### src/rtl/signal_sampler_pkg.sv
// Shared definitions for the signal capture block.
//   FLAG_FIRST / FLAG_WRAP : bit positions inside the 2-bit record flag field
//   cap_state_e            : capture FSM encoding
//   rec_width()            : packed record width {data, ts, flags}
package signal_sampler_pkg;

  localparam int FLAG_FIRST = 0;
  localparam int FLAG_WRAP  = 1;
  localparam int FLAG_W     = 2;

  typedef enum logic [1:0] {
    ST_IDLE = 2'd0,
    ST_ARM  = 2'd1,
    ST_RUN  = 2'd2
  } cap_state_e;

  function automatic int rec_width(input int dw, input int tw);
    return dw + tw + FLAG_W;
  endfunction

endpackage

### src/rtl/sampler_fifo.sv
// First-word-fall-through record buffer.
//   clk, rst_n        : clock, async active-low reset (empties the buffer)
//   push, push_data   : write request; taken when not full, or when full
//                       and a pop happens in the same cycle
//   pop               : remove head entry (ignored when empty)
//   pop_data          : head entry, forced to zero while empty
//   full, empty       : occupancy flags
module sampler_fifo #(
  parameter int WIDTH = 26,
  parameter int DEPTH = 16
) (
  input  logic             clk,
  input  logic             rst_n,
  input  logic             push,
  input  logic [WIDTH-1:0] push_data,
  input  logic             pop,
  output logic [WIDTH-1:0] pop_data,
  output logic             full,
  output logic             empty
);

  localparam int AW = (DEPTH > 1) ? $clog2(DEPTH) : 1;
  localparam int CW = AW + 1;

  logic [DEPTH-1:0][WIDTH-1:0] mem_q, mem_d;
  logic [AW-1:0]               wr_ptr_q, wr_ptr_d;
  logic [AW-1:0]               rd_ptr_q, rd_ptr_d;
  logic [CW-1:0]               cnt_q, cnt_d;
  logic                        do_push, do_pop;

  assign empty    = (cnt_q == '0);
  assign full     = (cnt_q == CW'(DEPTH));
  assign do_pop   = pop & ~empty;
  // A full buffer still takes a push when the head leaves in the same cycle.
  assign do_push  = push & (~full | do_pop);
  assign pop_data = empty ? '0 : mem_q[rd_ptr_q];

  always_comb begin
    mem_d    = mem_q;
    wr_ptr_d = wr_ptr_q;
    rd_ptr_d = rd_ptr_q;
    cnt_d    = cnt_q;
    if (do_push) begin
      mem_d[wr_ptr_q] = push_data;
      wr_ptr_d        = wr_ptr_q + AW'(1);
    end
    if (do_pop) rd_ptr_d = rd_ptr_q + AW'(1);
    case ({do_push, do_pop})
      2'b10:   cnt_d = cnt_q + CW'(1);
      2'b01:   cnt_d = cnt_q - CW'(1);
      default: cnt_d = cnt_q;
    endcase
  end

  always_ff @(posedge clk or negedge rst_n) begin
    if (!rst_n) begin
      mem_q    <= '0;
      wr_ptr_q <= '0;
      rd_ptr_q <= '0;
      cnt_q    <= '0;
    end else begin
      mem_q    <= mem_d;
      wr_ptr_q <= wr_ptr_d;
      rd_ptr_q <= rd_ptr_d;
      cnt_q    <= cnt_d;
    end
  end

endmodule

### src/rtl/signal_capture.sv
// Change/wrap capture of a synchronized sample bus into a record stream.
//   clk, rst_n            : clock, async active-low reset
//   enable                : level capture enable (IDLE -> ARM -> RUN)
//   data_in               : sample bus, already in the clk domain
//   rec_valid/ready       : record handshake, head popped on valid & ready
//   rec_data/ts/flags     : head record fields (flags: first, wrap)
//   overflow              : sticky drop indicator
//   clear_overflow        : synchronous clear; a same-cycle drop wins
module signal_capture
  import signal_sampler_pkg::*;
#(
  parameter int DATA_WIDTH = 8,
  parameter int TS_WIDTH   = 16,
  parameter int FIFO_DEPTH = 16
) (
  input  logic                  clk,
  input  logic                  rst_n,
  input  logic                  enable,
  input  logic [DATA_WIDTH-1:0] data_in,
  output logic                  rec_valid,
  input  logic                  rec_ready,
  output logic [DATA_WIDTH-1:0] rec_data,
  output logic [TS_WIDTH-1:0]   rec_ts,
  output logic [1:0]            rec_flags,
  output logic                  overflow,
  input  logic                  clear_overflow
);

  localparam int REC_W = rec_width(DATA_WIDTH, TS_WIDTH);

  cap_state_e            state_q, state_d;
  logic [TS_WIDTH-1:0]   ts_q, ts_d;
  logic [DATA_WIDTH-1:0] prev_q, prev_d;
  logic                  overflow_q, overflow_d;

  logic                  push, pop, drop;
  logic [TS_WIDTH-1:0]   push_ts;
  logic [FLAG_W-1:0]     push_flags;
  logic [REC_W-1:0]      fifo_dout;
  logic                  fifo_full, fifo_empty;

  always_comb begin
    state_d    = state_q;
    ts_d       = ts_q;
    prev_d     = prev_q;
    push       = 1'b0;
    push_ts    = '0;
    push_flags = '0;
    case (state_q)
      ST_IDLE: if (enable) state_d = ST_ARM;
      ST_ARM: begin
        if (!enable) state_d = ST_IDLE;
        else begin
          state_d                = ST_RUN;
          ts_d                   = '0;
          prev_d                 = data_in;
          push                   = 1'b1;
          push_flags[FLAG_FIRST] = 1'b1;
        end
      end
      ST_RUN: begin
        if (!enable) state_d = ST_IDLE;
        else begin
          ts_d    = ts_q + TS_WIDTH'(1);
          prev_d  = data_in;
          push_ts = ts_q;
          // Wrap marker absorbs a coincident change: one record, flags=10.
          if (&ts_q) begin
            push                  = 1'b1;
            push_flags[FLAG_WRAP] = 1'b1;
          end else if (data_in != prev_q) begin
            push = 1'b1;
          end
        end
      end
      default: state_d = ST_IDLE;
    endcase
  end

  assign pop  = rec_valid & rec_ready;
  assign drop = push & fifo_full & ~pop;

  always_comb begin
    overflow_d = overflow_q;
    if (clear_overflow) overflow_d = 1'b0;
    if (drop)           overflow_d = 1'b1;
  end

  always_ff @(posedge clk or negedge rst_n) begin
    if (!rst_n) begin
      state_q    <= ST_IDLE;
      ts_q       <= '0;
      prev_q     <= '0;
      overflow_q <= 1'b0;
    end else begin
      state_q    <= state_d;
      ts_q       <= ts_d;
      prev_q     <= prev_d;
      overflow_q <= overflow_d;
    end
  end

  sampler_fifo #(
    .WIDTH (REC_W),
    .DEPTH (FIFO_DEPTH)
  ) u_fifo (
    .clk       (clk),
    .rst_n     (rst_n),
    .push      (push),
    .push_data ({data_in, push_ts, push_flags}),
    .pop       (pop),
    .pop_data  (fifo_dout),
    .full      (fifo_full),
    .empty     (fifo_empty)
  );

  assign rec_valid = ~fifo_empty;
  assign rec_data  = fifo_dout[REC_W-1 -: DATA_WIDTH];
  assign rec_ts    = fifo_dout[FLAG_W +: TS_WIDTH];
  assign rec_flags = fifo_dout[FLAG_W-1:0];
  assign overflow  = overflow_q;

endmodule

### config.mk
export PLATFORM = asap7
export DESIGN_NAME = signal_capture
export DESIGN_NICKNAME = d
export VERILOG_FILES = /design/src/rtl/signal_sampler_pkg.sv /design/src/rtl/sampler_fifo.sv /design/src/rtl/signal_capture.sv
export SDC_FILE = /design/constraint.sdc
export NUM_CORES = 1
export LEC_CHECK = 0
export ABC_AREA = 1
export BUFFER_PORTS_ARGS = -buffer_cell BUFx2_ASAP7_75t_R
export CAP_MARGIN = 20
export CORE_MARGIN = 2
export CORE_UTILIZATION = 45
export CORNER = TC
export CTS_CLUSTER_DIAMETER = 20
export DETAILED_ROUTE_END_ITERATION = 10
export GPL_ROUTABILITY_DRIVEN = 0
export GPL_TIMING_DRIVEN = 0
export SLEW_MARGIN = 25
export SYNTH_ARGS = -nofsm -noshare
export SYNTH_HDL_FRONTEND = slang
export SYNTH_SLANG_ARGS = --single-unit
### constraint.sdc
# times in ps, capacitances in fF
create_clock -name clk -period 1045 [get_ports clk]
set_input_delay 104.5 -clock clk [delete_from_list [all_inputs] [get_ports clk]]
set_output_delay 104.5 -clock clk [all_outputs]
set_load 5 [all_outputs]
### asap7_excerpts/config.mk
# Excerpt of asap7/config.mk
# A value set with ?= is a default, which the design's own settings replace.
export DONT_USE_CELLS          = *x1p*_ASAP7* *xp*_ASAP7*
export DONT_USE_CELLS          += SDF* ICG*
export MIN_ROUTING_LAYER       ?= M2
export MIN_CLK_ROUTING_LAYER   ?= M4
export MAX_ROUTING_LAYER       ?= M7
### asap7_excerpts/tech.lef
# Excerpt of asap7/lef/asap7_tech_1x_201209.lef
LAYER M1
  TYPE ROUTING ;
  DIRECTION VERTICAL ;
  PITCH 0.036 ;
  WIDTH 0.018 ;
END M1
LAYER M2
  TYPE ROUTING ;
  DIRECTION HORIZONTAL ;
  WIDTH 0.018 ;
  PITCH 0.045 0.036 ;
END M2
LAYER M3
  TYPE ROUTING ;
  DIRECTION VERTICAL ;
  PITCH 0.036 ;
  WIDTH 0.018 ;
END M3
LAYER M4
  TYPE ROUTING ;
  DIRECTION HORIZONTAL ;
  PITCH 0.048 ;
  WIDTH 0.024 ;
END M4
LAYER M5
  TYPE ROUTING ;
  DIRECTION VERTICAL ;
  PITCH 0.048 ;
  WIDTH 0.024 ;
END M5
LAYER M6
  TYPE ROUTING ;
  DIRECTION HORIZONTAL ;
  PITCH 0.064 ;
  WIDTH 0.032 ;
END M6
LAYER M7
  TYPE ROUTING ;
  DIRECTION VERTICAL ;
  PITCH 0.064 ;
  WIDTH 0.032 ;
  TYPE ROUTING ;
  DIRECTION VERTICAL ;
END M7
# Excerpt of asap7/lef/asap7sc7p5t_28_R_1x_220121a.lef
SITE asap7sc7p5t
  CLASS CORE ;
  SIZE 0.054 BY 0.270 ;
END asap7sc7p5t
### asap7_excerpts/setRC.tcl
# Excerpt of asap7/setRC.tcl
# Resistance in kohm and capacitance in fF, per um of wire. Final timing uses extracted values instead.
set_layer_rc -layer M2 -resistance 4.62311E-02 -capacitance 1.84542E-01
set_layer_rc -layer M3 -resistance 3.63251E-02 -capacitance 1.53955E-01
set_layer_rc -layer M4 -resistance 2.03083E-02 -capacitance 1.89434E-01
set_layer_rc -layer M5 -resistance 1.93005E-02 -capacitance 1.71593E-01
set_layer_rc -layer M6 -resistance 1.18619E-02 -capacitance 1.76146E-01
set_layer_rc -layer M7 -resistance 1.25311E-02 -capacitance 1.47030E-01
set_wire_rc -signal -resistance 3.23151E-02 -capacitance 1.73323E-01
set_wire_rc -clock -resistance 5.13971E-02 -capacitance 1.44549E-01
### asap7_excerpts/cells.lib
/* Excerpt of the cell library that the flow read, with its values unchanged. It holds, for a
   selection of cell families, the type with the most instances after synthesis (run 1). Some cells
   of the worst setup path after synthesis (run 1) are included. Delay tables are given for some
   arcs of that path, cut to the rows and columns near its slews and loads. All files have the units
   and conditions of the first. Everything else is left out. */
/* asap7/lib/NLDM/asap7sc7p5t_AO_RVT_TT_nldm_211120.lib.gz */
library (asap7sc7p5t_AO_RVT_TT_nldm_211120) {
  delay_model : table_lookup;
  capacitive_load_unit (1,ff);
  leakage_power_unit : "1pW";
  time_unit : "1ps";
  voltage_unit : "1V";
  input_threshold_pct_fall : 50;
  input_threshold_pct_rise : 50;
  nom_temperature : 25;
  nom_voltage : 0.7;
  output_threshold_pct_fall : 50;
  output_threshold_pct_rise : 50;
  slew_lower_threshold_pct_fall : 10;
  slew_lower_threshold_pct_rise : 10;
  slew_upper_threshold_pct_fall : 90;
  slew_upper_threshold_pct_rise : 90;
  operating_conditions (PVT_0P7V_25C) {
    process : 1;
    temperature : 25;
    voltage : 0.7;
  }
  cell (AOI21x1_ASAP7_75t_R) {
    area : 0.11664;
    leakage_power () {
      value : 126.959;
    }
    pin (Y) {
      direction : output;
      function : "(!A1 * !B) + (!A2 * !B)";
    }
    pin (A1) {
      direction : input;
      capacitance : 1.11252;
      rise_capacitance : 1.09883;
      fall_capacitance : 1.11252;
    }
    pin (A2) {
      direction : input;
      capacitance : 0.963289;
      rise_capacitance : 0.963289;
      fall_capacitance : 0.962465;
    }
    pin (B) {
      direction : input;
      capacitance : 1.13437;
      rise_capacitance : 1.13437;
      fall_capacitance : 1.1324;
    }
  }
}
/* asap7/lib/NLDM/asap7sc7p5t_INVBUF_RVT_TT_nldm_220122.lib.gz */
library (asap7sc7p5t_INVBUF_RVT_TT_nldm_211120) {
  lu_table_template (delay_template_7x7_x1) {
    variable_1 : input_net_transition;
    variable_2 : total_output_net_capacitance;
  }
  cell (INVx1_ASAP7_75t_R) {
    area : 0.04374;
    leakage_power () {
      value : 51.1588;
    }
    pin (Y) {
      direction : output;
      function : "!A";
      timing () {
        related_pin : "A";
        timing_sense : negative_unate;
        timing_type : combinational;
        cell_rise (delay_template_7x7_x1) {
          index_1 ("20, 40, 80, 160");
          index_2 ("1.44, 2.88");
          values ( \
            "15.2686, 21.1646", \
            "20.6986, 28.2361", \
            "28.1233, 38.7407", \
            "38.3047, 53.061" \
          );
        }
      }
    }
    pin (A) {
      direction : input;
      capacitance : 0.619928;
      rise_capacitance : 0.619928;
      fall_capacitance : 0.619647;
    }
  }
}
/* asap7/lib/NLDM/asap7sc7p5t_OA_RVT_TT_nldm_211120.lib.gz */
library (asap7sc7p5t_OA_RVT_TT_nldm_211120) {
  lu_table_template (delay_template_7x7_x1) {
    variable_1 : input_net_transition;
    variable_2 : total_output_net_capacitance;
  }
  cell (OAI21x1_ASAP7_75t_R) {
    area : 0.11664;
    pin (Y) {
      direction : output;
      function : "(!A1 * !A2) + (!B)";
      timing () {
        related_pin : "A1";
        timing_sense : negative_unate;
        timing_type : combinational;
        cell_fall (delay_template_7x7_x1) {
          index_1 ("5, 10, 20, 40");
          index_2 ("0.72, 1.44");
          values ( \
            "7.64595, 9.78613", \
            "8.78214, 10.9496", \
            "10.4612, 12.9974", \
            "12.9795, 16.0822" \
          );
        }
      }
    }
    pin (A1) {
      direction : input;
      capacitance : 1.1124;
      rise_capacitance : 1.1124;
      fall_capacitance : 1.09705;
    }
    pin (A2) {
      direction : input;
      capacitance : 0.952497;
      rise_capacitance : 0.952497;
      fall_capacitance : 0.952422;
    }
    pin (B) {
      direction : input;
      capacitance : 1.25069;
      rise_capacitance : 1.24855;
      fall_capacitance : 1.25069;
    }
  }
}
/* asap7/lib/NLDM/asap7sc7p5t_SEQ_RVT_TT_nldm_220123.lib */
library (asap7sc7p5t_SEQ_RVT_TT_nldm_220123) {
  cell (DFFASRHQNx1_ASAP7_75t_R) {
    area : 0.37908;
    leakage_power () {
      value : 288.555;
    }
    pin (QN) {
      direction : output;
      function : "IQN";
    }
    pin (CLK) {
      direction : input;
      capacitance : 0.462899;
      rise_capacitance : 0.462899;
      fall_capacitance : 0.461096;
    }
    pin (D) {
      direction : input;
      capacitance : 0.561679;
      rise_capacitance : 0.561679;
      fall_capacitance : 0.558755;
    }
    pin (RESETN) {
      direction : input;
      capacitance : 0.73979;
      rise_capacitance : 0.73979;
      fall_capacitance : 0.737324;
    }
    pin (SETN) {
      direction : input;
      capacitance : 1.07945;
      rise_capacitance : 1.07724;
      fall_capacitance : 1.07945;
    }
    ff (IQN,IQNN) {
      clear : "!SETN";
      clocked_on : "CLK";
      next_state : "!D";
      preset : "!RESETN";
    }
  }
}
/* asap7/lib/NLDM/asap7sc7p5t_SIMPLE_RVT_TT_nldm_211120.lib.gz */
library (asap7sc7p5t_SIMPLE_RVT_TT_nldm_211120) {
  lu_table_template (delay_template_7x7_x1) {
    variable_1 : input_net_transition;
    variable_2 : total_output_net_capacitance;
  }
  cell (AND3x1_ASAP7_75t_R) {
    area : 0.08748;
    pin (Y) {
      direction : output;
      function : "(A * B * C)";
      timing () {
        related_pin : "C";
        timing_sense : positive_unate;
        timing_type : combinational;
        cell_rise (delay_template_7x7_x1) {
          index_1 ("20, 40");
          index_2 ("0.72, 1.44");
          values ( \
            "26.0358, 29.7683", \
            "28.9377, 32.7618" \
          );
        }
      }
    }
    pin (A) {
      direction : input;
      capacitance : 0.589755;
      rise_capacitance : 0.589102;
      fall_capacitance : 0.589755;
    }
    pin (B) {
      direction : input;
      capacitance : 0.553015;
      rise_capacitance : 0.553015;
      fall_capacitance : 0.541101;
    }
    pin (C) {
      direction : input;
      capacitance : 0.55229;
      rise_capacitance : 0.55229;
      fall_capacitance : 0.539277;
    }
  }
  cell (NOR2x1_ASAP7_75t_R) {
    area : 0.08748;
    leakage_power () {
      value : 82.0628;
    }
    pin (Y) {
      direction : output;
      function : "(!A * !B)";
      timing () {
        related_pin : "B";
        timing_sense : negative_unate;
        timing_type : combinational;
        cell_rise (delay_template_7x7_x1) {
          index_1 ("10, 20");
          index_2 ("0.72, 1.44, 2.88");
          values ( \
            "9.71345, 12.7294, 18.3724", \
            "12.2779, 15.8252, 21.623" \
          );
        }
      }
    }
    pin (A) {
      direction : input;
      capacitance : 1.00136;
      rise_capacitance : 0.963743;
      fall_capacitance : 1.00136;
    }
    pin (B) {
      direction : input;
      capacitance : 1.01718;
      rise_capacitance : 1.01718;
      fall_capacitance : 1.01471;
    }
  }
}
### Use of the excerpt's cells after synthesis (run 1)

Cells by type
* NOR2x1: number 810, area of all instances 70.859 µm²
* DFFASRHQNx1: number 456, area of all instances 172.860 µm²
* INVx1: number 449, area of all instances 19.639 µm²
* AOI21x1: number 420, area of all instances 48.989 µm²
* OAI21x1: number 15, area of all instances 1.750 µm²
* AND3x1: number 14, area of all instances 1.225 µm²
* types not in the excerpt (29): number 797, area of all instances 87.422 µm²
* all cells: number 2961, area of all instances 402.743 µm²

### Slew, load and delay along the worst setup path after synthesis (run 1)

No wires, ideal clock.

* path type: input to register
* input arrival: 104.5 ps

Arc by arc
* BUFx3: arc A to Y, transitions fall to fall, input transition 0.0 ps, output load 8.51 fF, arc delay 24.1 ps
* XOR2x2: arc B to Y, transitions fall to rise, input transition 23.4 ps, output load 0.99 fF, arc delay 37.6 ps
* NAND2x1: arc B to Y, transitions rise to fall, input transition 11.0 ps, output load 1.01 fF, arc delay 9.3 ps
* NOR2x1: arc B to Y, transitions fall to rise, input transition 10.7 ps, output load 0.99 fF, arc delay 11.0 ps
* NAND2x1: arc B to Y, transitions rise to fall, input transition 13.9 ps, output load 0.96 fF, arc delay 9.8 ps
* AOI21x1: arc A2 to Y, transitions fall to rise, input transition 11.1 ps, output load 2.78 fF, arc delay 20.0 ps
* NAND3x1: arc A to Y, transitions rise to fall, input transition 31.5 ps, output load 4.39 fF, arc delay 25.3 ps
* INVx1: arc A to Y, transitions fall to rise, input transition 36.4 ps, output load 2.48 fF, arc delay 25.0 ps
* FAx1: arc CI to CON, transitions rise to fall, input transition 30.1 ps, output load 2.67 fF, arc delay 33.7 ps
* INVx1: arc A to Y, transitions fall to rise, input transition 48.0 ps, output load 1.78 fF, arc delay 24.1 ps
* AND3x1: arc C to Y, transitions rise to rise, input transition 27.9 ps, output load 0.48 fF, arc delay 25.9 ps
* AND2x2: arc A to Y, transitions rise to rise, input transition 11.2 ps, output load 1.11 fF, arc delay 20.3 ps
* OAI21x1: arc A1 to Y, transitions rise to fall, input transition 11.8 ps, output load 0.92 fF, arc delay 9.7 ps
* XOR2x2: arc A to Y, transitions fall to rise, input transition 18.9 ps, output load 0.56 fF, arc delay 34.4 ps

* data arrival time: 414.7 ps
* data required time: 1026.1 ps
* slack: 611.4 ps

==> Implementation_results.wiki, run 1 <==
{| class="wikitable"
! Metric !! Value
|-
| Part of the power in registers || a little under a third
|-
| Startpoint type of the worst setup path || flop
|-
| Drt wl/cell || 3.35 um
|-
| Hold Crit Start || clear_overflow
|-
| Leading cell types by total area after synthesis || DFFASRHQNx1 43%, NOR2x1 18%, AOI21x1 12%, INVx1 4.9%, AO21x1 4.3%
|-
| Endpoint class of the critical path || output pin
|-
| Clk pwr share || between 10% and 20%
|-
| Detailed Route WL || roughly 13000 um
|-
| Area of combinational cells with multiple inputs || around 190 um^2
|-
| Core Region || ~900 um^2
|-
| Number of gates resized after cts || 0
|-
| Vias || ~30000
|-
| Cell count of the worst reg-to-reg path || 12
|-
| Number of clock sinks || 456
|-
| Width of the die || 33.9 um
|-
| Cell depth of the worst min-delay path || 2
|-
| Synthesized area || between 400 and 500 um^2
|-
| Worst VDD drop || around 2.6 mV
|-
| Maximum number of buffers from clock root to sink || 3
|-
| Transition time of the tightest slew-check pin || ~200 ps
|-
| Delay of the slowest cell on the worst path || 62 ps
|-
| Maximum Capacitance Violations || 0
|-
| Hold bufs inserted after CTS || 0
|-
| Leakage component of the power || a little under 300 nW
|-
| Residual DRC || 0
|-
| Per-cell via count in the routed design || 7.79
|-
| Setup repair after global routing missed its margin || false
|-
| Portion of synthesized cell area occupied by the leading cell type || between 40% and 50%
|-
| Global-route total usage across every layer || between 10% and 20%
|-
| Switching Power || between 0.001 and 0.0015 W
|-
| DIE HEIGHT || around 34 um
|-
| Peak fanout along the critical path || 10
|-
| Data required time at the worst endpoint || about 940 ps
|-
| Library cells used by synthesis || 35
|-
| Number of fillers in the final layout || 4807
|-
| Share of cells above drive strength 1 || 14.2%
|-
| Flip-flop and latch count after synthesis || around 460
|-
| Number of buffers inserted by port buffering || 32
|-
| Post-synth top flop || DFFASRHQNx1
|-
| Number of warning messages in the yosys log || 1
|-
| Final Hold Viols || 0
|-
| Sequential fraction of the synthesis area || a little over two fifths
|-
| Most prevalent standard cell on the critical path || BUFx2
|-
| R2r setup slk || roughly 560 ps
|-
| Overflow left after global routing || 0
|-
| Initial core utilization || ~45%
|-
| Post-synthesis async set-or-reset flop share || 100%
|-
| Worst-skew pair later-pin latency || just over 100 ps
|-
| Final core utilization || 50.5%
|-
| Endpoint of the worst hold path || overflow
|-
| Final worst path period need || 649 ps
|-
| Worst EP arrival || around 540 ps
|-
| Area occupied by registers || 173 um^2
|-
| Dpl hpwl || between 9000 and 10000 um
|-
| Growth of design area from synthesis to finish || 11.3%
|-
| RR Startpoint || u_fifo.cnt_q[2]
|-
| Remaining antenna violation count || 0
|-
| CTS Buf Count || 29
|-
| Portion of the clock cycle consumed by the worst path in the final layout || 62.1%
|-
| Design Power || a little under 0.003 W
|-
| First-pass GRT wire length || about 18000 um
|-
| Htree depth || 1
|-
| Most frequent cell after synthesis || NOR2x1
|-
| Status || finished, final reports clean
|-
| Library cell contributing the largest single delay on the critical path || BUFx2
|-
| Maximum number of pins on one net before global-route repair || 75
|-
| TNS Setup || 0 ps
|-
| Top cell type by total area after synthesis || DFFASRHQNx1
|-
| Endpoints failing setup || 0
|-
| I/O pin count || 41
|-
| Number of post-CTS setup repair buffers || 0
|-
| Synthesized area divided by synthesized cell count || between 0.1 and 0.15 um^2
|-
| Post-synthesis instance total || roughly 3000
|-
| Most used standard cells in the synthesized netlist || 810 x NOR2x1, 456 x DFFASRHQNx1, 449 x INVx1
|-
| Final-report max-slew violation count || 0
|-
| Internal power consumption || around 0.0016 W
|-
| Power density over cell area || 6600 nW/um^2
|-
| Highest attainable clock frequency || roughly 1.5 GHz
|-
| Category of the most critical setup path || flop to output pin
|-
| Detailed router's first-iteration violation count || ~740
|-
| Via count of the first global-routing pass || between 20000 and 30000
|-
| Combinational power share || a little over half
|-
| Root buffer selected by CTS || BUFx8
|-
| Count of antenna diodes in the layout || 0
|-
| Switching share of power || a little under half
|-
| Final net count || 3500
|-
| Clock tree from TritonCTS || built
|-
| Max-slew headroom at the worst pin || a little under two fifths
|-
| Core Rows || 110
|-
| Number of detailed-route iterations in the first pass || 4
|-
| Worst hold path type || primary input to flop
|-
| End of the worst register-to-register path || u_fifo.cnt_q[4]
|-
| Ordered cell list for the critical path || BUFx2 -> INVx1 -> NOR2x1 -> INVx1 -> BUFx2 -> OA21x2 -> OA211x2 -> OR3x1 -> AOI21x1 -> BUFx2
|-
| Worst clock skew || roughly 11 ps
|-
| Clock-pin transition on the worst setup and hold timing paths || 17 ps
|-
| Overall die area || 1150 um^2
|}
state kept, by name, indices dropped and copies added (netlist names):
name and count:
overflow 1, prev_q 8, state_q 2, ts_q 16, u_fifo.cnt_q 5, u_fifo.mem_q 416, u_fifo.rd_ptr_q 4, u_fifo.wr_ptr_q 4
metal layers:
metal  wire length, um  vias to the layer above  global-route usage (%)
M2                4520                    17200                    29.7
M5                 289                        4                    1.90
M7                   0                        -                       0
M6                   1                        0                       0
M3                6450                     2118                    27.4
M4                1400                      189                    3.02
M1                   -                     9979                       -
placed cells by master, fill, tap and decap left out, drive strengths merged, types with 3 or more instances in the layout:
cell	Yosys	routed
NOR2	811	811
INV	449	458
DFFASRHQN	456	456
TIEHI	1	456
AOI21	420	420
BUF	237	320
AO21	197	197
OA21	80	80
AOI221	73	73
NAND2	62	62
AO221	40	40
OA211	29	29
AND2	25	25
OR3	18	18
XOR2	17	17
OAI21	15	15
AND3	14	14
NAND3	3	3
worst max-delay path, delay by kind of cell (launching register included):
kind            cells  cell delay (ps)
flops               1               54
buf+inv             5              210
simple gates        2               70
compound gates      3               96
how the worst max path moves through the flow:
| stage | startpoint | to | slack [ps] | cells past startpoint |
|---|---|---|---|---|
| floorplan | data_in[6] | u_fifo.cnt_q[4] | 611 | 14 |
| CTS | u_fifo.rd_ptr_q[0] | rec_ts[13] | 408 | 10 |
| finish | u_fifo.rd_ptr_q[0] | rec_ts[13] | 396 | 10 |
| detailed placement | u_fifo.rd_ptr_q[0] | rec_ts[13] | 519 | 10 |
| global route | u_fifo.rd_ptr_q[0] | rec_ts[13] | 389 | 10 |
| global placement | rst_n | state_q[1] | 28 | 1 |
power groups by stage:
stage | sequential [W] | clock, W | combinational (W)
6_report | 0.000922 | 0.000430 | 0.00161
5_1_grt | 0.000932 | 0.000444 | 0.00166
4_1_cts | 0.000922 | 0.000429 | 0.00159
3_5_place_dp | 0.000933 | 0 | 0.00158
3_3_place_gp | 0.000938 | 0 | 0.00157
2_1_floorplan | 0.000910 | 0 | 0.00124
stage by stage:
step                      worst slack (ps)  hold slack, ps  cells  cell area (um^2)
final                                  396            9.49   3784               448
after global routing                   389            3.09   3784               448
after CTS                              408            2.87   3784               448
after detailed placement               519            58.5   3731               436
after global placement                28.2            57.8   3724               433
after floorplan                        611            55.7   3416               423
cell type report:
type,count,area share (%)
multi-input combinational,1818,41.9
timing repair buffer,39,1.23
tie,456,4.45
buffer,237,5.02
sequential,456,38.6
inverter,449,4.38
clock inverter,9,0.166
clock buffer,44,2.53
tap,276,1.80
logic make-up (layout without fill, tap and decap cells):
logic type	Yosys count	after routing	share of synthesized area, %
xor+xnor	17	17	0.677
fa+ha+maj	1	1	0.0507
other cells	1	456	0.0109
compound gates	860	860	25.1
simple gates	940	940	20.8
flops	456	456	42.9
buf+inv	686	778	10.5
No activity file was read; power rests on OpenSTA's default activity.
==> run 2, diff against run 1 <==
ABC_AREA = 0   (was 1)
clock period = 570 ps   (was 1045 ps; I/O delays follow)
==> run 2 against run 1 <==
Design area fell by 9.5%. Synthesized area decreased by 10%. Sequential power is 100% higher. Critical endpoint is now rec_ts[14]. Largest cell class is now flip-flops and latches.
==> Implementation_results.wiki, run 2 <==
{| class="wikitable"
! Metric !! Value
|-
| First-pass GRT wire length || 14700 um (-16%)
|-
| Most used standard cells in the synthesized netlist || 627 x NAND2x1, 456 x DFFASRHQNx1, 435 x OA21x2
|-
| Core Rows || 104 (-5.5%)
|-
| Number of post-CTS setup repair buffers || 0 (unchanged)
|-
| CTS Buf Count || 27 (-6.9%)
|-
| Library cells used by synthesis || 34 (-2.9%)
|-
| Power density over cell area || 12600 nW/um^2 (+91%)
|-
| Maximum number of pins on one net before global-route repair || 76 (+1.3%)
|-
| Data required time at the worst endpoint || 513 ps (-427 ps)
|-
| Hold bufs inserted after CTS || 17 (+17)
|-
| Leakage component of the power || 305 nW (+2.8%)
|-
| Clock tree from TritonCTS || built
|-
| Startpoint type of the worst setup path || flop
|-
| Peak fanout along the critical path || 10 (unchanged)
|-
| RR Startpoint || ts_q[9]
|-
| Number of buffers inserted by port buffering || 32 (unchanged)
|-
| Final Hold Viols || 0 (unchanged)
|-
| Core Region || 793 um^2 (-11%)
|-
| Htree depth || 1 (unchanged)
|-
| Most common library cell in the layout ignoring fill and taps || NAND2x1
|-
| End of the worst register-to-register path || u_fifo.cnt_q[4]
|-
| Sequential fraction of the synthesis area || 47.8% (+4.9 points)
|-
| Endpoints failing setup || 0 (unchanged)
|-
| Clock-pin transition on the worst setup and hold timing paths || 17 ps (about the same)
|-
| Top library cells by usage in the layout, fill and taps aside || 627 x NAND2x1, 456 x DFFASRHQNx1, 456 x TIEHIx1
|-
| Worst EP arrival || 482 ps (-62 ps)
|-
| Post-synth top flop || DFFASRHQNx1
|-
| Root buffer selected by CTS || BUFx8
|-
| Final-report max-slew violation count || 0 (unchanged)
|-
| Ordered cell list for the critical path || INVx1 -> BUFx2 -> BUFx2 -> OA211x2 -> OR3x1 -> AND3x1 -> OA21x2 -> BUFx2
|-
| Synthesized area divided by synthesized cell count || 0.144 um^2 (+5.8%)
|-
| Global-route total usage across every layer || 11.6% (-1.2 points)
|-
| Beginning of the critical path || u_fifo.rd_ptr_q[1]
|-
| Final core utilization || 51.1% (+0.61 points)
|-
| Category of the most critical setup path || flop to output pin
|-
| Delay of the slowest cell on the worst path || 84 ps (+23 ps)
|-
| Post-synthesis async set-or-reset flop share || 100% (unchanged)
|-
| M3 routed WL || 5130 um (-21%)
|-
| Dpl hpwl || 7640 um (-18%)
|-
| Drt wl/cell || 3.11 um (-7.2%)
|-
| I/O pin count || 41 (unchanged)
|-
| Leading cell types by total area after synthesis || DFFASRHQNx1 48%, NAND2x1 15%, OA21x2 12%, OA211x2 6.7%, BUFx2 2.9%
|-
| Highest attainable clock frequency || about 1.9 GHz
|-
| Residual DRC || 0 (unchanged)
|-
| Final net count || 3065 (-12%)
|-
| Share of cells above drive strength 1 || 33.2% (+19 points)
|-
| Design Power || 0.00512 W (+73%)
|-
| Largest registers ranked by flip-flop count || u_fifo.mem_q x416, ts_q x16, prev_q x8
|-
| Transition time of the tightest slew-check pin || 232 ps (+33.9 ps)
|-
| Worst setup slack after layout || 31.4 ps (-365 ps)
|-
| Portion of the clock cycle consumed by the worst path in the final layout || between 90% and 100%
|-
| Number of clock sinks || 456 (unchanged)
|-
| Via count of the first global-routing pass || 22600 (-11%)
|-
| Worst VDD drop || 5.35 mV (+100%)
|-
| Flip-flop count of the largest register after layout || 416 (unchanged)
|-
| Top cell type by total area after synthesis || DFFASRHQNx1
|-
| Library cell contributing the largest single delay on the critical path || DFFASRHQNx1
|-
| Setup repair after global routing missed its margin || false
|-
| Status || finished, final reports clean
|-
| Hold Crit Start || data_in[1]
|-
| Worst hold path type || primary input to flop
|-
| M2 routed wirelength after detailed routing || 3910 um (-14%)
|-
| Remaining antenna violation count || 0 (unchanged)
|-
| Number of gates resized after cts || 0 (unchanged)
|-
| R2r setup slk || 138 ps (-423 ps)
|-
| Endpoint class of the critical path || output pin
|-
| Detailed Route WL || 10300 um (-18%)
|-
| Most prevalent standard cell on the critical path || BUFx2
|-
| Per-cell via count in the routed design || 7.95 (+2.1%)
|-
| Cell count of the worst reg-to-reg path || 10 (-2)
|-
| Flip-flop and latch count after synthesis || 456 (unchanged)
|-
| Worst-skew pair later-pin latency || 104 ps (about the same)
|-
| Overflow left after global routing || 0 (unchanged)
|-
| Detailed router's first-iteration violation count || 728 (-2.0%)
|-
| Overall die area || 1050 um^2 (-9.1%)
|-
| Maximum Capacitance Violations || 0 (unchanged)
|-
| Worst setup slack after placement || 141 ps (-378 ps)
|-
| DIE HEIGHT || 32.3 um (-4.7%)
|-
| Synthesized area || 361 um^2 (-10%)
|-
| TNS Setup || 0 ps (unchanged)
|-
| Number of warning messages in the yosys log || 1 (unchanged)
|-
| Post-synthesis instance total || 2512 (-15%)
|-
| Worst clock skew || 13.1 ps (+1.74 ps)
|-
| Critical path endpoint || rec_ts[14]
|-
| Initial core utilization || 45.6% (+0.16 points)
|-
| Growth of design area from synthesis to finish || 12.2%
|-
| Most frequent cell after synthesis || NAND2x1
|-
| Max-slew headroom at the worst pin || 27.5% (-11 points)
|-
| Number of detailed-route iterations in the first pass || 4 (unchanged)
|-
| Final worst path period need || ~540 ps
|-
| Width of the die || 32.3 um (-4.7%)
|-
| Vias || 26500 (-10%)
|-
| M4 wire length || 1120 um (-20%)
|-
| Portion of synthesized cell area occupied by the leading cell type || 47.8% (+4.9 points)
|-
| Largest Register || u_fifo.mem_q
|-
| Maximum number of buffers from clock root to sink || 3 (unchanged)
|-
| Count of antenna diodes in the layout || 0 (unchanged)
|}
## run 2: changes by cell type after synthesis, sizes merged, moves of 180 or more
cell   change
AOI21    -418
INV      -215
NAND2    +565
NOR2     -773
OA21     +355
OA211    +180
## run 2: worst min-delay path by stage
stage / cells after the start / slack [ps] / to
3_3_place_gp: 2 / 68 / overflow
2_1_floorplan: 0 / 36 / overflow
3_5_place_dp: 1 / 65 / u_fifo.mem_q[296]
5_1_grt: 3 / 5 / prev_q[1]
4_1_cts: 3 / 1 / prev_q[1]
6_report: 3 / 7 / prev_q[1]
## run 2: cell type report
type | count | area (um^2)
Fill cell | 4204 | 387
Buffer | 218 | 20.2
Timing Repair Buffer | 55 | 6.30
Sequential cell | 456 | 173
Clock buffer | 42 | 10.1
Inverter | 234 | 10.2
Clock inverter | 3 | 0.321
Multi-Input combinational cell | 1603 | 158
Tap cell | 261 | 7.61
Tie cell | 456 | 19.9
## run 2: metal layers
metal	up-vias	global-route usage (%)	part of all wire [%]
M4	128	2.44	11
M2	15500	28.4	38
M1	8873	-	-
M5	4	1.31	1.8
M7	-	0	0
M3	1927	24.0	50
M6	0	0	0.019
## run 2: worst max-delay path, delay by kind of cell, from the launching register on
kind / cells / cell delay [ps]
AOI/OAI and AO/OA: 2 / 76
and+or+nand+nor: 2 / 59
buffers and inverters: 4 / 149
DFF: 1 / 84
## run 2: per-stage QoR
| stage | std cells | instance area [um^2] | hold slack (ps) |
|---|---|---|---|
| after floorplan | 2967 | 381 | 35.8 |
| after global placement | 3260 | 391 | 68.4 |
| after detailed placement | 3266 | 394 | 64.7 |
| after CTS | 3328 | 406 | 1.25 |
| after global routing | 3328 | 406 | 4.95 |
| final | 3328 | 406 | 7.22 |
## run 2: power by group
part | switching (W) | leakage [nW] | internal, W
Combinational | 0.00125 | 201 | 0.00129
Sequential | 0.000329 | 88.1 | 0.00155
Clock | 0.000340 | 15.8 | 0.000369
Total | 0.00192 | 305 | 0.00321
## run 2: logic make-up (layout without fill, tap and decap cells)
logic type | Yosys count | in the layout | share of synthesized area (%)
simple gates | 874 | 874 | 21.3
compound gates | 706 | 706 | 21.4
flops | 456 | 456 | 47.8
buf+inv | 452 | 552 | 8.42
xor+xnor | 22 | 22 | 0.976
fa+ha+maj | 1 | 1 | 0.0565
other cells | 1 | 456 | 0.0121
==> run 3, diff against run 2 <==
RECOVER_POWER = 100   (was default)
==> run 3 against run 2 <==
The run now ends with max-slew violations unresolved. Hold slack improved by 0.12 ps. Highest routed layer unchanged. Setup slack got worse by 2.5 ps. Non-clock buffer count did not move. Maximum frequency fell by 0.45%. First-iteration DRC count fell by 6.5%. Register-to-register slack got worse by 17 ps. Critical path type unchanged. Global-route usage did not move.
==> Implementation_results.wiki, run 3 (same netlist as run 2, synthesis figures left out) <==
{| class="wikitable"
! Metric !! Value
|-
| Leakage component of the power || 286 nW (-6.1%)
|-
| Number of clock sinks || 456 (unchanged)
|-
| Top routing layer used || M6
|-
| Via count of the first global-routing pass || 22600 (unchanged)
|-
| End of the worst register-to-register path || u_fifo.mem_q[201]
|-
| M2 routed wirelength after detailed routing || 3900 um (-0.23%)
|-
| Number of detailed-route iterations in the first pass || 7 (+3)
|-
| Setup repair after global routing missed its margin || false
|-
| Final-report max-slew violation count || 386 (+386)
|-
| Flip-flop count of the largest register after layout || 416 (unchanged)
|-
| Count of antenna diodes in the layout || 0 (unchanged)
|-
| Endpoint of the worst hold path || prev_q[1]
|-
| Worst EP arrival || 484 ps (+2 ps)
|-
| Endpoint class of the critical path || output pin
|-
| Top library cells by usage in the layout, fill and taps aside || 627 x NAND2x1, 456 x DFFASRHQNx1, 456 x TIEHIx1
|-
| Highest attainable clock frequency || 1.85 GHz (-0.45%)
|-
| Switching Power || 0.00192 W (about the same)
|-
| M3 routed WL || 5110 um (-0.29%)
|-
| Overall die area || 1050 um^2 (unchanged)
|-
| Final core utilization || 50.4% (-0.79 points)
|-
| Dpl hpwl || 7640 um (unchanged)
|-
| Share of cells above drive strength 1 || 33.2% (unchanged)
|-
| Detailed Route WL || 10300 um (about the same)
|-
| Worst setup slack after layout || 28.9 ps (-2.46 ps)
|-
| Transition time of the tightest slew-check pin || 393 ps (+161 ps)
|-
| Beginning of the critical path || u_fifo.rd_ptr_q[1]
|-
| Worst VDD drop || 5.38 mV (+0.42%)
|-
| Switching share of power || 37.5% (+0.10 points)
|-
| Portion of the clock cycle consumed by the worst path in the final layout || 94.9% (+0.43 points)
|-
| Overflow left after global routing || 0 (unchanged)
|-
| Worst-skew pair later-pin latency || 104 ps (about the same)
|-
| Growth of design area from synthesis to finish || 10.5%
|-
| Part of the power in registers || 36.8% (about the same)
|-
| Largest Register || u_fifo.mem_q
|-
| Final Hold Viols || 0 (unchanged)
|-
| Maximum number of buffers from clock root to sink || 3 (unchanged)
|-
| Status || finished, violations left
|-
| Width of the die || 32.3 um (unchanged)
|-
| Power density over cell area || 12800 nW/um^2 (+1.3%)
|-
| Clock tree from TritonCTS || built
|-
| Cell count of the worst reg-to-reg path || 9 (-1)
|-
| Root buffer selected by CTS || BUFx8
|-
| Final cell count without fillers || 3328 (unchanged)
|-
| Post-route cell area || 399 um^2 (-1.5%)
|-
| M4 wire length || 1140 um (+1.8%)
|-
| Most common library cell in the layout ignoring fill and taps || NAND2x1
|-
| Internal power consumption || 0.00319 W (-0.42%)
|-
| Category of the most critical setup path || flop to output pin
|-
| Failing checks || max-slew violations
|-
| DIE HEIGHT || 32.3 um (unchanged)
|-
| I/O pin count || 41 (unchanged)
|-
| Startpoint type of the worst setup path || flop
|-
| Maximum Capacitance Violations || 0 (unchanged)
|-
| CTS Buf Count || 27 (unchanged)
|-
| Initial core utilization || 45.6% (unchanged)
|-
| Htree depth || 1 (unchanged)
|-
| Hold Crit Start || data_in[1]
|-
| Residual DRC || 0 (unchanged)
|-
| Data required time at the worst endpoint || 513 ps (about the same)
|-
| Detailed router's first-iteration violation count || 681 (-6.5%)
|-
| Total placed instance area || 394 um^2 (unchanged)
|-
| Number of gates resized after cts || 0 (unchanged)
|-
| Global-route total usage across every layer || 11.6% (unchanged)
|-
| Worst clock skew || 13.1 ps (-0.0518 ps)
|-
| Worst Hold Margin || 7.34 ps (+0.119 ps)
|-
| Number of fillers in the final layout || 4265 (+1.5%)
|-
| Maximum number of pins on one net before global-route repair || 76 (unchanged)
|-
| Worst hold path type || primary input to flop
|-
| Number of buffers inserted by port buffering || 32 (unchanged)
|-
| Clock-pin transition on the worst setup and hold timing paths || 17 ps (about the same)
|-
| Drt wl/cell || 3.11 um (about the same)
|-
| Core Rows || 104 (unchanged)
|-
| Combinational power share || 49.3% (-0.2 points)
|-
| Final net count || 3065 (unchanged)
|-
| Max-slew headroom at the worst pin || -22.8% (-50 points)
|-
| Worst setup slack after placement || 141 ps (unchanged)
|-
| Final worst path period need || 541 ps (+2.46 ps)
|-
| Peak fanout along the critical path || 10 (unchanged)
|-
| Per-cell via count in the routed design || 7.91 (-0.57%)
|-
| Core Region || 793 um^2 (unchanged)
|-
| R2r setup slk || 121 ps (-17 ps)
|-
| First-pass GRT wire length || 14700 um (unchanged)
|-
| Cell depth of the worst min-delay path || 3 (unchanged)
|-
| Endpoints failing setup || 0 (unchanged)
|-
| Largest registers ranked by flip-flop count || u_fifo.mem_q x416, ts_q x16, prev_q x8
|-
| Remaining antenna violation count || 0 (unchanged)
|-
| Vias || 26300 (-0.57%)
|-
| Cell count after placement || 3266 (unchanged)
|-
| Clk pwr share || 13.9% (about the same)
|-
| RR Startpoint || ts_q[9]
|}
==> run 3: cell types whose count changed in the layout (fill, tap and decap cells not counted) <==
cell,before,now
BUFx2,201,260
BUFx6f,43,0
BUFx24,6,0
BUFx4f,7,1
BUFx12f,3,0
BUFx3,20,19
BUFx4,0,1
BUFx8,8,7
==> run 3: layer usage <==
layer,vias up,track usage [%]
M7,-,0
M1,8873,-
M2,15400,28.4
M6,0,0
M5,2,1.31
M4,134,2.44
M3,1937,24.0
==> run 3: layout make-up <==
class,instances,area [um^2],area share [%]
sequential,456,173,43.3
multi-input combinational,1603,158,39.6
tie,456,19.9,4.99
buffer,218,16.2,4.06
inverter,234,10.2,2.56
clock buffer,42,10.1,2.53
tap,261,7.61,1.91
timing repair buffer,55,4.04,1.01
clock inverter,3,0.321,0.0803
==> run 3: power by group through the flow <==
stage,Clock (W),Sequential [W],Combinational [W]
floorplan,0,0.00186,0.00202
global placement,0,0.00192,0.00248
detailed placement,0,0.00190,0.00250
CTS,0.000712,0.00188,0.00252
global route,0.000738,0.00190,0.00260
finish,0.000708,0.00188,0.00252
==> run 3: worst max-delay path by stage <==
stage	slack (ps)	endpoint
2_1_floorplan	178	u_fifo.cnt_q[4]
3_3_place_gp	-374	prev_q[1]
3_5_place_dp	141	rec_ts[14]
4_1_cts	29	rec_ts[14]
5_1_grt	13	u_fifo.mem_q[333]
6_report	29	rec_flags[1]
==> run 3: timing repair <==
action,4_1_cts,5_1_grt
setup buffers,0,0
setup endpoints to repair,0,0
hold endpoints to repair,104,0
hold buffers,17,0
==> run 3: metrics by stage <==
stage,setup TNS [ps],power (W)
6_report,0,0.00511
5_1_grt,0,0.00524
4_1_cts,0,0.00511
3_5_place_dp,0,0.00440
3_3_place_gp,-152520,0.00440
2_1_floorplan,0,0.00389
==> run 3: critical path, stage by stage, from the launching register on <==
cell         delay (ps)
DFFASRHQNx1          84
INVx1                31
BUFx2                43
BUFx2                47
OA211x2              51
OR3x1                37
AND3x1               21
OA21x2               28
BUFx2                30
